## config.mk

```make
export PLATFORM = asap7
export DESIGN_NAME = adma_data_mover
export DESIGN_NICKNAME = d
export VERILOG_FILES = /design/src/rtl/adma_data_mover.sv
export SDC_FILE = /design/constraint.sdc
export NUM_CORES = 1
export LEC_CHECK = 0
export BUFFER_PORTS_ARGS = -buffer_cell BUFx2_ASAP7_75t_R
export CAP_MARGIN = 25
export CORE_ASPECT_RATIO = 0.6
export CORE_MARGIN = 1
export CORE_UTILIZATION = 58
export CORNER = TC
export CTS_BUF_LIST = BUFx8_ASAP7_75t_R
export DETAILED_ROUTE_END_ITERATION = 6
export PLACE_DENSITY = 0.89
export SYNTH_ARGS = -nofsm -noshare
export SYNTH_HDL_FRONTEND = slang
export SYNTH_SLANG_ARGS = --single-unit
```

## constraint.sdc

```tcl
# times in ps, capacitances in fF
create_clock -name clk -period 970 [get_ports clk]
set_input_delay 97 -clock clk [delete_from_list [all_inputs] [get_ports clk]]
set_output_delay 97 -clock clk [all_outputs]
set_load 2 [all_outputs]
```

## src/rtl/adma_data_mover.sv

```systemverilog
// ADMA transfer engine: moves one TRAN descriptor's words between system
// memory and the SD data FIFOs, with block-gap stops and a TFC pulse.
module adma_data_mover #(
    parameter int AW = 64,
    parameter int DW = 32
) (
    input  logic          clk,
    input  logic          reset,
    input  logic          start,
    input  logic [AW-1:0] dat_adr,
    input  logic [15:0]   dat_len,
    input  logic          dir,
    input  logic [11:0]   block_size,
    input  logic          stop_at_gap,
    input  logic          continue_req,
    input  logic          abort,
    output logic          busy,
    output logic          tfc,
    output logic          block_done,
    output logic          gap_stopped,
    output logic          mem_req,
    output logic          mem_we,
    output logic [AW-1:0] mem_addr,
    output logic [DW-1:0] mem_wdata,
    input  logic          mem_ack,
    input  logic [DW-1:0] mem_rdata,
    output logic [DW-1:0] tx_data,
    output logic          tx_valid,
    input  logic          tx_ready,
    input  logic [DW-1:0] rx_data,
    input  logic          rx_valid,
    output logic          rx_ready
);

    typedef enum logic [2:0] {
        S_IDLE, S_RD, S_PUSH, S_POP, S_WR, S_ADV, S_GAP, S_DONE
    } state_t;

    state_t        state, state_nxt;
    logic [AW-1:0] addr;
    logic [16:0]   rem;
    logic [11:0]   cnt;
    logic [11:0]   bs;
    logic          dir_q;
    logic [DW-1:0] data;

    logic [16:0]   rem_nxt;
    logic [12:0]   cnt_nxt;
    logic          block_hit;
    logic [15:0]   len_al;
    state_t        word_st;
    logic          unused_bits;

    assign unused_bits = ^{dat_adr[1:0], dat_len[1:0]};

    assign len_al    = {dat_len[15:2], 2'b00};
    assign rem_nxt   = rem - 17'd4;
    assign cnt_nxt   = {1'b0, cnt} + 13'd4;
    assign block_hit = (bs != 12'd0) && (cnt_nxt == {1'b0, bs});
    assign word_st   = dir_q ? S_POP : S_RD;

    always_ff @(posedge clk) begin
        if (reset) begin
            state <= S_IDLE;
            addr  <= '0;
            rem   <= '0;
            cnt   <= '0;
            bs    <= '0;
            dir_q <= 1'b0;
            data  <= '0;
        end else begin
            state <= state_nxt;
            unique case (1'b1)
                (state == S_IDLE) && start: begin
                    addr  <= {dat_adr[AW-1:2], 2'b00};
                    // an aligned length of zero encodes a full 64 KiB
                    rem   <= (len_al == 16'd0) ? 17'h10000
                                               : {1'b0, len_al};
                    cnt   <= '0;
                    bs    <= block_size;
                    dir_q <= dir;
                end
                (state == S_RD) && mem_ack:
                    data <= mem_rdata;
                (state == S_POP) && rx_valid:
                    data <= rx_data;
                state == S_ADV: begin
                    rem  <= rem_nxt;
                    addr <= addr + AW'(4);
                    cnt  <= block_hit ? 12'd0 : cnt_nxt[11:0];
                end
                default: ;
            endcase
        end
    end

    always_comb begin
        state_nxt = state;
        case (state)
            S_IDLE: if (start) state_nxt = dir ? S_POP : S_RD;
            S_RD:   if (mem_ack) state_nxt = S_PUSH;
            S_PUSH: if (tx_ready) state_nxt = S_ADV;
            S_POP:  if (rx_valid) state_nxt = S_WR;
            S_WR:   if (mem_ack) state_nxt = S_ADV;
            S_ADV: begin
                if (rem_nxt == 17'd0)
                    state_nxt = S_DONE;
                else if (block_hit && stop_at_gap)
                    state_nxt = S_GAP;
                else
                    state_nxt = word_st;
            end
            S_GAP:  if (continue_req) state_nxt = word_st;
            S_DONE: state_nxt = S_IDLE;
            default: state_nxt = S_IDLE;
        endcase
        if (abort && state != S_IDLE)
            state_nxt = S_IDLE;
    end

    always_comb begin
        busy        = state != S_IDLE;
        mem_req     = (state == S_RD) || (state == S_WR);
        mem_we      = state == S_WR;
        tx_valid    = state == S_PUSH;
        rx_ready    = state == S_POP;
        gap_stopped = state == S_GAP;
        tfc         = state == S_DONE;
        block_done  = (state == S_ADV) && block_hit;
        mem_addr    = addr;
        mem_wdata   = data;
        tx_data     = data;
    end

endmodule

```

==> results of run 1 <==
==> cell type report <==
type,count,area (um2),share of cell area (%)
tap,82,2.391,1.661
clock buffer,21,3.674,2.553
timing repair buffer,302,22.12,15.37
tie,2,0.08748,0.06078
multi-input combinational,644,69.39,48.21
clock inverter,9,0.6269,0.4356
sequential,135,39.37,27.35
inverter,143,6.269,4.356
==> through the flow <==
step           setup slack, ps  std cells
6_report                 366.3       1338
2_1_floorplan            553.1       1043
4_1_cts                  388.0       1338
3_3_place_gp             401.1       1308
5_1_grt                  353.7       1338
3_5_place_dp             392.7       1308
==> state kept, by name, indices dropped and copies added (netlist names) <==
| name | count |
|---|---|
| mem_addr | 62 |
| mem_wdata | 32 |
| rem | 15 |
| bs | 12 |
| cnt | 10 |
| state | 3 |
| dir_q | 1 |
==> power by group through the flow <==
stage	sequential (W)	clock (W)	combinational, W
after floorplan	0.000259	0	0.000294
after global placement	0.000266	0	0.000344
after detailed placement	0.000266	0	0.000348
after CTS	0.000261	0.000140	0.000349
after global routing	0.000264	0.000145	0.000366
final	0.000262	0.000140	0.000352
==> synth_stat cells (25+ instances only) <==
master	n	area share, %
DFFHQNx1	135	32
OA21x2	58	4.8
OR4x1	37	3.1
AOI21x1	30	2.8
INVx1	143	5.1
AND2x2	25	1.8
NOR2x1	29	2.0
AO32x1	45	4.2
AND5x1	42	4.0
AO221x1	37	4.4
AND3x1	25	1.8
OR3x1	59	4.2
OA211x2	62	5.8
NAND2x1	31	2.2
BUFx2	116	6.8
AO21x1	62	4.4
==> routing by layer <==
| layer | vias to the layer above | wire (um) | track usage [%] |
|---|---|---|---|
| M1 | 4195 | - | - |
| M2 | 5845 | 1194 | 35.76 |
| M3 | 1189 | 1437 | 24.48 |
| M4 | 236 | 610 | 6.624 |
| M5 | 0 | 215 | 5.543 |
| M6 | 0 | 0 | 0 |
| M7 | - | 0 | 0 |
==> critical path: stages, from the launching register on <==
cell,delay (ps)
DFFHQNx1,92
INVx1,141
AND3x1,140
NAND2x1,136
OA211x2,70
==> worst paths after layout <==
check                          endpoint  cells after the start
max          mem_wdata[30]$_SDFFE_PP0P_                      4
min            mem_addr[4]$_SDFFE_PP0P_                      3
max reg2reg  mem_wdata[30]$_SDFFE_PP0P_                      4
min reg2reg    mem_addr[3]$_SDFFE_PP0P_                      1
==> kinds of logic (layout without fill, tap and decap cells) <==
| group | after synthesis | after routing | share of synthesized area [%] |
|---|---|---|---|
| buffers and inverters | 262 | 475 | 12.10 |
| other | 1 | 2 | 0.03534 |
| flip-flops | 135 | 135 | 31.81 |
| AND/OR/NAND/NOR | 287 | 287 | 22.43 |
| AO/OA/AOI/OAI | 332 | 332 | 30.39 |
| XOR/XNOR | 25 | 25 | 3.239 |
==> metrics.md, run 1 <==
| Metric | Value |
|---|---|
| Area Overhead vs Synth | `16.28%` |
| Hold buffer count at CTS | `0` |
| Max capacitance violation total | `0` |
| Number of buffers created by CTS | `17` |
| DRT Pass-1 Iters | `7` |
| Internal power | `0.0004640 W` |
| Crit path arrival time | `660 ps` |
| Startpoint types | `flip-flop` |
| Period Utilization, post-route | `62.24%` |
| Sequential power share | `34.7%` |
| ANT cells | `0` |
| Largest net degree at the start of global routing | `67` |
| Cts repair resizes | `0` |
| Status | `finished clean` |
| Drt via density | `8.569` |
| Synth warn | `1` |
| Nets | `1411` |
| Crit end category | `flip-flop` |
| Vias in the first global route | `10020` |
| Fin crit period | `603.7 ps` |
| Ys async rst share | `0%` |
| H-tree depth | `4` |
| Unique masters post-synth | `33` |
| RSZ-0062 raised after global routing | `no` |
| Yosys reg bits | `135` |
| Vias | `11470` |
| Worst IR drop on VDD | `0.002248 V` |
| Setup crit start | `state[0]$_SDFFE_PP0P_` |
| Min-Delay Path Class | `input pin to flip-flop` |
| Core footprint | `208.0 um2` |
| Worst-path maximum fanout | `38` |
| Synthesized cell area | `123.8 um2` |
| Top_reg_cell synth | `DFFHQNx1` |
| Pwr Total | `0.0007532 W` |
| Commonest non-fill, non-tap cells in the layout | `BUFx2 (295), INVx1 (143), DFFHQNx1 (135)` |
| First-pass GRT wire length | `5210 um` |
| Setup CP Type | `flip-flop to flip-flop` |
| Die ar. | `277.7 um2` |
| Synth Instances | `1042` |
| Reg2Reg Setup Slack | `366 ps` |
| Worst-path clk slew | `16 ps` |
| DP Wirelength | `2509 um` |
| Iteration-0 DRC Markers | `436` |
| Min Hold Slack | `55.80 ps` |
| Setup TNS | `0 ps` |
| # rows | `41` |
| Actual slew at the worst max-slew pin | `255.8 ps` |
| Final core occ | `69.18%` |
| GPL Wtd Cong | `0.5909` |
| Max Fclk | `1656 MHz` |
| Clock latency on the worst-skew pair | `64 ps` |
| DP Area | `139.6 um2` |
| DRC Markers | `0` |
| TritonCTS clock tree | `done` |
| Antenna viol nets, final | `0` |
| Drt total wl | `3459 um` |
| Setup violations, final | `0` |
| Relative slew slack | `20.05%` |
| Avg Inst Size Synth | `0.1188 um2` |
| IO Count | `302` |
| GRT overflow | `0` |
| CTS root buf | `BUFx8` |
| Combinational share of power | `46.7%` |
| Skew final | `4.949 ps` |
| Worst Path Required | `1026 ps` |
| WL per Instance | `2.585 um` |
| Post-Layout Inst Area | `143.9 um2` |
| Share of cells above drive strength 1 | `41.48%` |
| Max Slew Vio Count | `0` |
| Sequential fraction of the synthesis area | `31.81%` |
| Layout fillers | `1125` |
| Post-CTS setup-driven buffer insertion count | `0` |
| Chip width | `20.86 um` |
| Clock power frac | `18.6%` |
| CTS max path bufs | `2` |
| P_leak | `129.9 nW` |
| Initial Utilization | `59.50%` |
| Port Buffers | `295` |
| Sink Count | `135` |
| Pwr per Cell Area | `5233 nW/um2` |
| Reg-to-Reg Start | `state[0]$_SDFFE_PP0P_` |
| Worst Min Path Start | `dat_adr[4]` |
| Die Y-Extent | `13.32 um` |
| Switch Pwr | `0.0002891 W` |
| Total Routing Usage GR | `14.59%` |
| Commonest non-fill, non-tap cell in the layout | `BUFx2` |
| Sw frac | `38.38%` |
| Hold Vio Cnt, Final | `0` |
Note: power is estimated with default switching activity, not from simulation.
==> inputs of run 2 (changes only) <==
- CORE_UTILIZATION: 58 -> 54
- PLACE_DENSITY: 0.89 -> 0.84
- clock period: 970 -> 625 ps (I/O delays scaled with it)
==> run 2 against run 1 <==
Effect of this change:
- final cell count up 0.60%
- power up 54%
- combinational power up 55%
- largest power group unchanged
- register-to-register slack worse by 240 ps
- sequential power up 56%
- clock-buffer cell count down 1
- sequential share of layout area down 0.066 points
- via count up 0.57%
- non-clock buffer count up 4
- die area up 6.5%
- critical endpoint is now rem[7]$_SDFFE_PP0P_
==> metrics.md, run 2 (synthesis results as in run 1) <==
| Metric | Value |
|---|---|
| Crit end category | `flip-flop (unchanged)` |
| Clock power frac | `17.6% (was 18.6%)` |
| Actual slew at the worst max-slew pin | `236.1 ps (was 255.8 ps)` |
| Number of buffers created by CTS | `17 (unchanged)` |
| Die ar. | `295.7 um2 (was 277.7 um2)` |
| Crit path arrival time | `554 ps (was 660 ps)` |
| Post-CTS setup-driven buffer insertion count | `0 (unchanged)` |
| Nets | `1415 (was 1411)` |
| Iteration-0 DRC Markers | `371 (was 436)` |
| DRT Pass-1 Iters | `4 (was 7)` |
| Critical-path cell list | `BUFx3 -> INVx1 -> OR3x1 -> BUFx6f -> NAND2x1 -> OA21x2 -> NOR2x1 -> OA21x2 (was INVx1 -> AND3x1 -> NAND2x1 -> OA211x2)` |
| Chip width | `21.54 um (was 20.86 um)` |
| Skew final | `5.097 ps (was 4.949 ps)` |
| Switch Pwr | `0.0004461 W (was 0.0002891 W)` |
| Period Utilization, post-route | `79.41% (was 62.24%)` |
| Status | `finished clean (unchanged)` |
| Port Buffers | `295 (unchanged)` |
| Final core occ | `63.74% (was 69.18%)` |
| Initial Utilization | `54.69% (was 59.50%)` |
| DP Wirelength | `2536 um (was 2509 um)` |
| Internal power | `0.0007150 W (was 0.0004640 W)` |
| Drt via density | `8.566 (was 8.569)` |
| CTS max path bufs | `2 (unchanged)` |
| GPL Wtd Cong | `0.5988 (was 0.5909)` |
| Antenna viol nets, final | `0 (unchanged)` |
| First-pass GRT wire length | `5318 um (was 5210 um)` |
| Min-Delay Path Class | `input pin to flip-flop (unchanged)` |
| Die Y-Extent | `13.73 um (was 13.32 um)` |
| Setup CP Type | `flip-flop to flip-flop (unchanged)` |
| Largest register FFs | `62 (unchanged)` |
| Vias | `11530 (was 11470)` |
| Commonest non-fill, non-tap cell in the layout | `BUFx2 (unchanged)` |
| Highest-delay cell along the critical path | `NAND2x1 (was INVx1)` |
| H-tree depth | `4 (unchanged)` |
| Relative slew slack | `26.21% (was 20.05%)` |
| Area Overhead vs Synth | `16.56% (was 16.28%)` |
| Cell mode on critical path | `OA21x2` |
| Clock latency on the worst-skew pair | `65 ps (was 64 ps)` |
| CTS root buf | `BUFx8 (unchanged)` |
| Cts repair resizes | `0 (unchanged)` |
| Max Fclk | `2015 MHz (was 1656 MHz)` |
| Peak per-stage delay on the critical path | `124 ps (was 141 ps)` |
| Hold Vio Cnt, Final | `0 (unchanged)` |
| Worst-path clk slew | `15 ps (was 16 ps)` |
| Vias in the first global route | `10210 (was 10020)` |
| Sw frac | `38.42% (was 38.38%)` |
| Max capacitance violation total | `0 (unchanged)` |
| Largest net degree at the start of global routing | `64 (was 67)` |
| Fin crit period | `496.3 ps (was 603.7 ps)` |
| IO Count | `302 (unchanged)` |
| WL per Instance | `2.598 um (was 2.585 um)` |
| Worst Path Required | `683 ps (was 1026 ps)` |
| Drt total wl | `3497 um (was 3459 um)` |
| DRC Markers | `0 (unchanged)` |
| Max Slew Vio Count | `0 (unchanged)` |
| P_leak | `130.5 nW (was 129.9 nW)` |
| Share of cells above drive strength 1 | `41.27% (was 41.48%)` |
| Sequential power share | `35.3% (was 34.7%)` |
| Startpoint types | `flip-flop (unchanged)` |
| RSZ-0062 raised after global routing | `no (unchanged)` |
| TritonCTS clock tree | `done (unchanged)` |
| Total Routing Usage GR | `13.97% (was 14.59%)` |
| Setup violations, final | `0 (unchanged)` |
| GRT overflow | `0 (unchanged)` |
| Combinational share of power | `47.1% (was 46.7%)` |
| Worst-path maximum fanout | `59 (was 38)` |
| Sink Count | `135 (unchanged)` |
| # rows | `43 (was 41)` |
| ANT cells | `0 (unchanged)` |
| Commonest non-fill, non-tap cells in the layout | `BUFx2 (295), INVx1 (148), DFFHQNx1 (135) (was BUFx2 (295), INVx1 (143), DFFHQNx1 (135))` |
| Worst IR drop on VDD | `0.003871 V (was 0.002248 V)` |
| Pwr per Cell Area | `8049 nW/um2 (was 5233 nW/um2)` |
| Hold buffer count at CTS | `0 (unchanged)` |
| Core footprint | `226.3 um2 (was 208.0 um2)` |
| Setup TNS | `0 ps (unchanged)` |
==> run 2: cell count changes in the layout (fill, tap and decap cells not counted) <==
cell	change
INVx3	+1
INVx2	-1
BUFx8	-1
INVx4	-4
INVx1	+5
BUFx3	+1
BUFx6f	+3
==> run 2: per-stage QoR <==
stage / std cells / total power, W / cell area (um2) / hold WS (ps) / setup slack (ps)
floorplan: 1043 / 0.0008570 / 123.8 / 56.97 / 208.1
global placement: 1316 / 0.0009512 / 140.3 / 59.21 / 154.1
detailed placement: 1316 / 0.0009576 / 140.3 / 60.69 / 150.0
CTS: 1346 / 0.001156 / 144.3 / 19.15 / 141.6
global route: 1346 / 0.001195 / 144.3 / 18.83 / 121.0
finish: 1346 / 0.001161 / 144.3 / 20.68 / 128.7
==> run 2: final timing paths <==
check,startpoint,to,slack (ps),depth (start not counted)
setup / recovery,state[1]$_SDFFE_PP0P_,rem[7]$_SDFFE_PP0P_,129,8
hold reg to reg,mem_addr[3]$_SDFFE_PP0P_,mem_addr[3]$_SDFFE_PP0P_,62,1
setup reg to reg,state[1]$_SDFFE_PP0P_,rem[7]$_SDFFE_PP0P_,129,8
hold / removal,dat_adr[4],mem_addr[4]$_SDFFE_PP0P_,21,3
==> run 2: worst max-delay path, delay by kind of cell, from the launching register on <==
family	cells	cell delay [ps]
compound gates	2	72
flops	1	75
buf+inv	3	137
simple gates	3	176
==> run 2: power by group through the flow <==
stage          clock, W  combinational, W  sequential [W]
2_1_floorplan         0          0.000456        0.000401
3_3_place_gp          0          0.000536        0.000415
3_5_place_dp          0          0.000541        0.000416
4_1_cts        0.000204          0.000543        0.000408
5_1_grt        0.000212          0.000570        0.000413
6_report       0.000204          0.000547        0.000410
==> run 2: area by class of cell <==
cell class              instances  area (um2)
well taps                      86       2.508
inverters                     143       6.269
clock inverters                10      0.5103
fillers                      1223       82.06
tie cells                       2     0.08748
multi-input cells             644       69.39
flip-flops and latches        135       39.37
clock buffers                  20       3.499
repair buffers                306       22.64
==> run 2: layer usage <==
| metal | vias up | wire (um) | track usage [%] |
|---|---|---|---|
| M1 | 4203 | - | - |
| M2 | 5934 | 1225 | 33.85 |
| M3 | 1149 | 1476 | 23.84 |
| M4 | 242 | 605 | 6.908 |
| M5 | 2 | 189 | 4.532 |
| M6 | 0 | 0 | 0 |
| M7 | - | 0 | 0 |
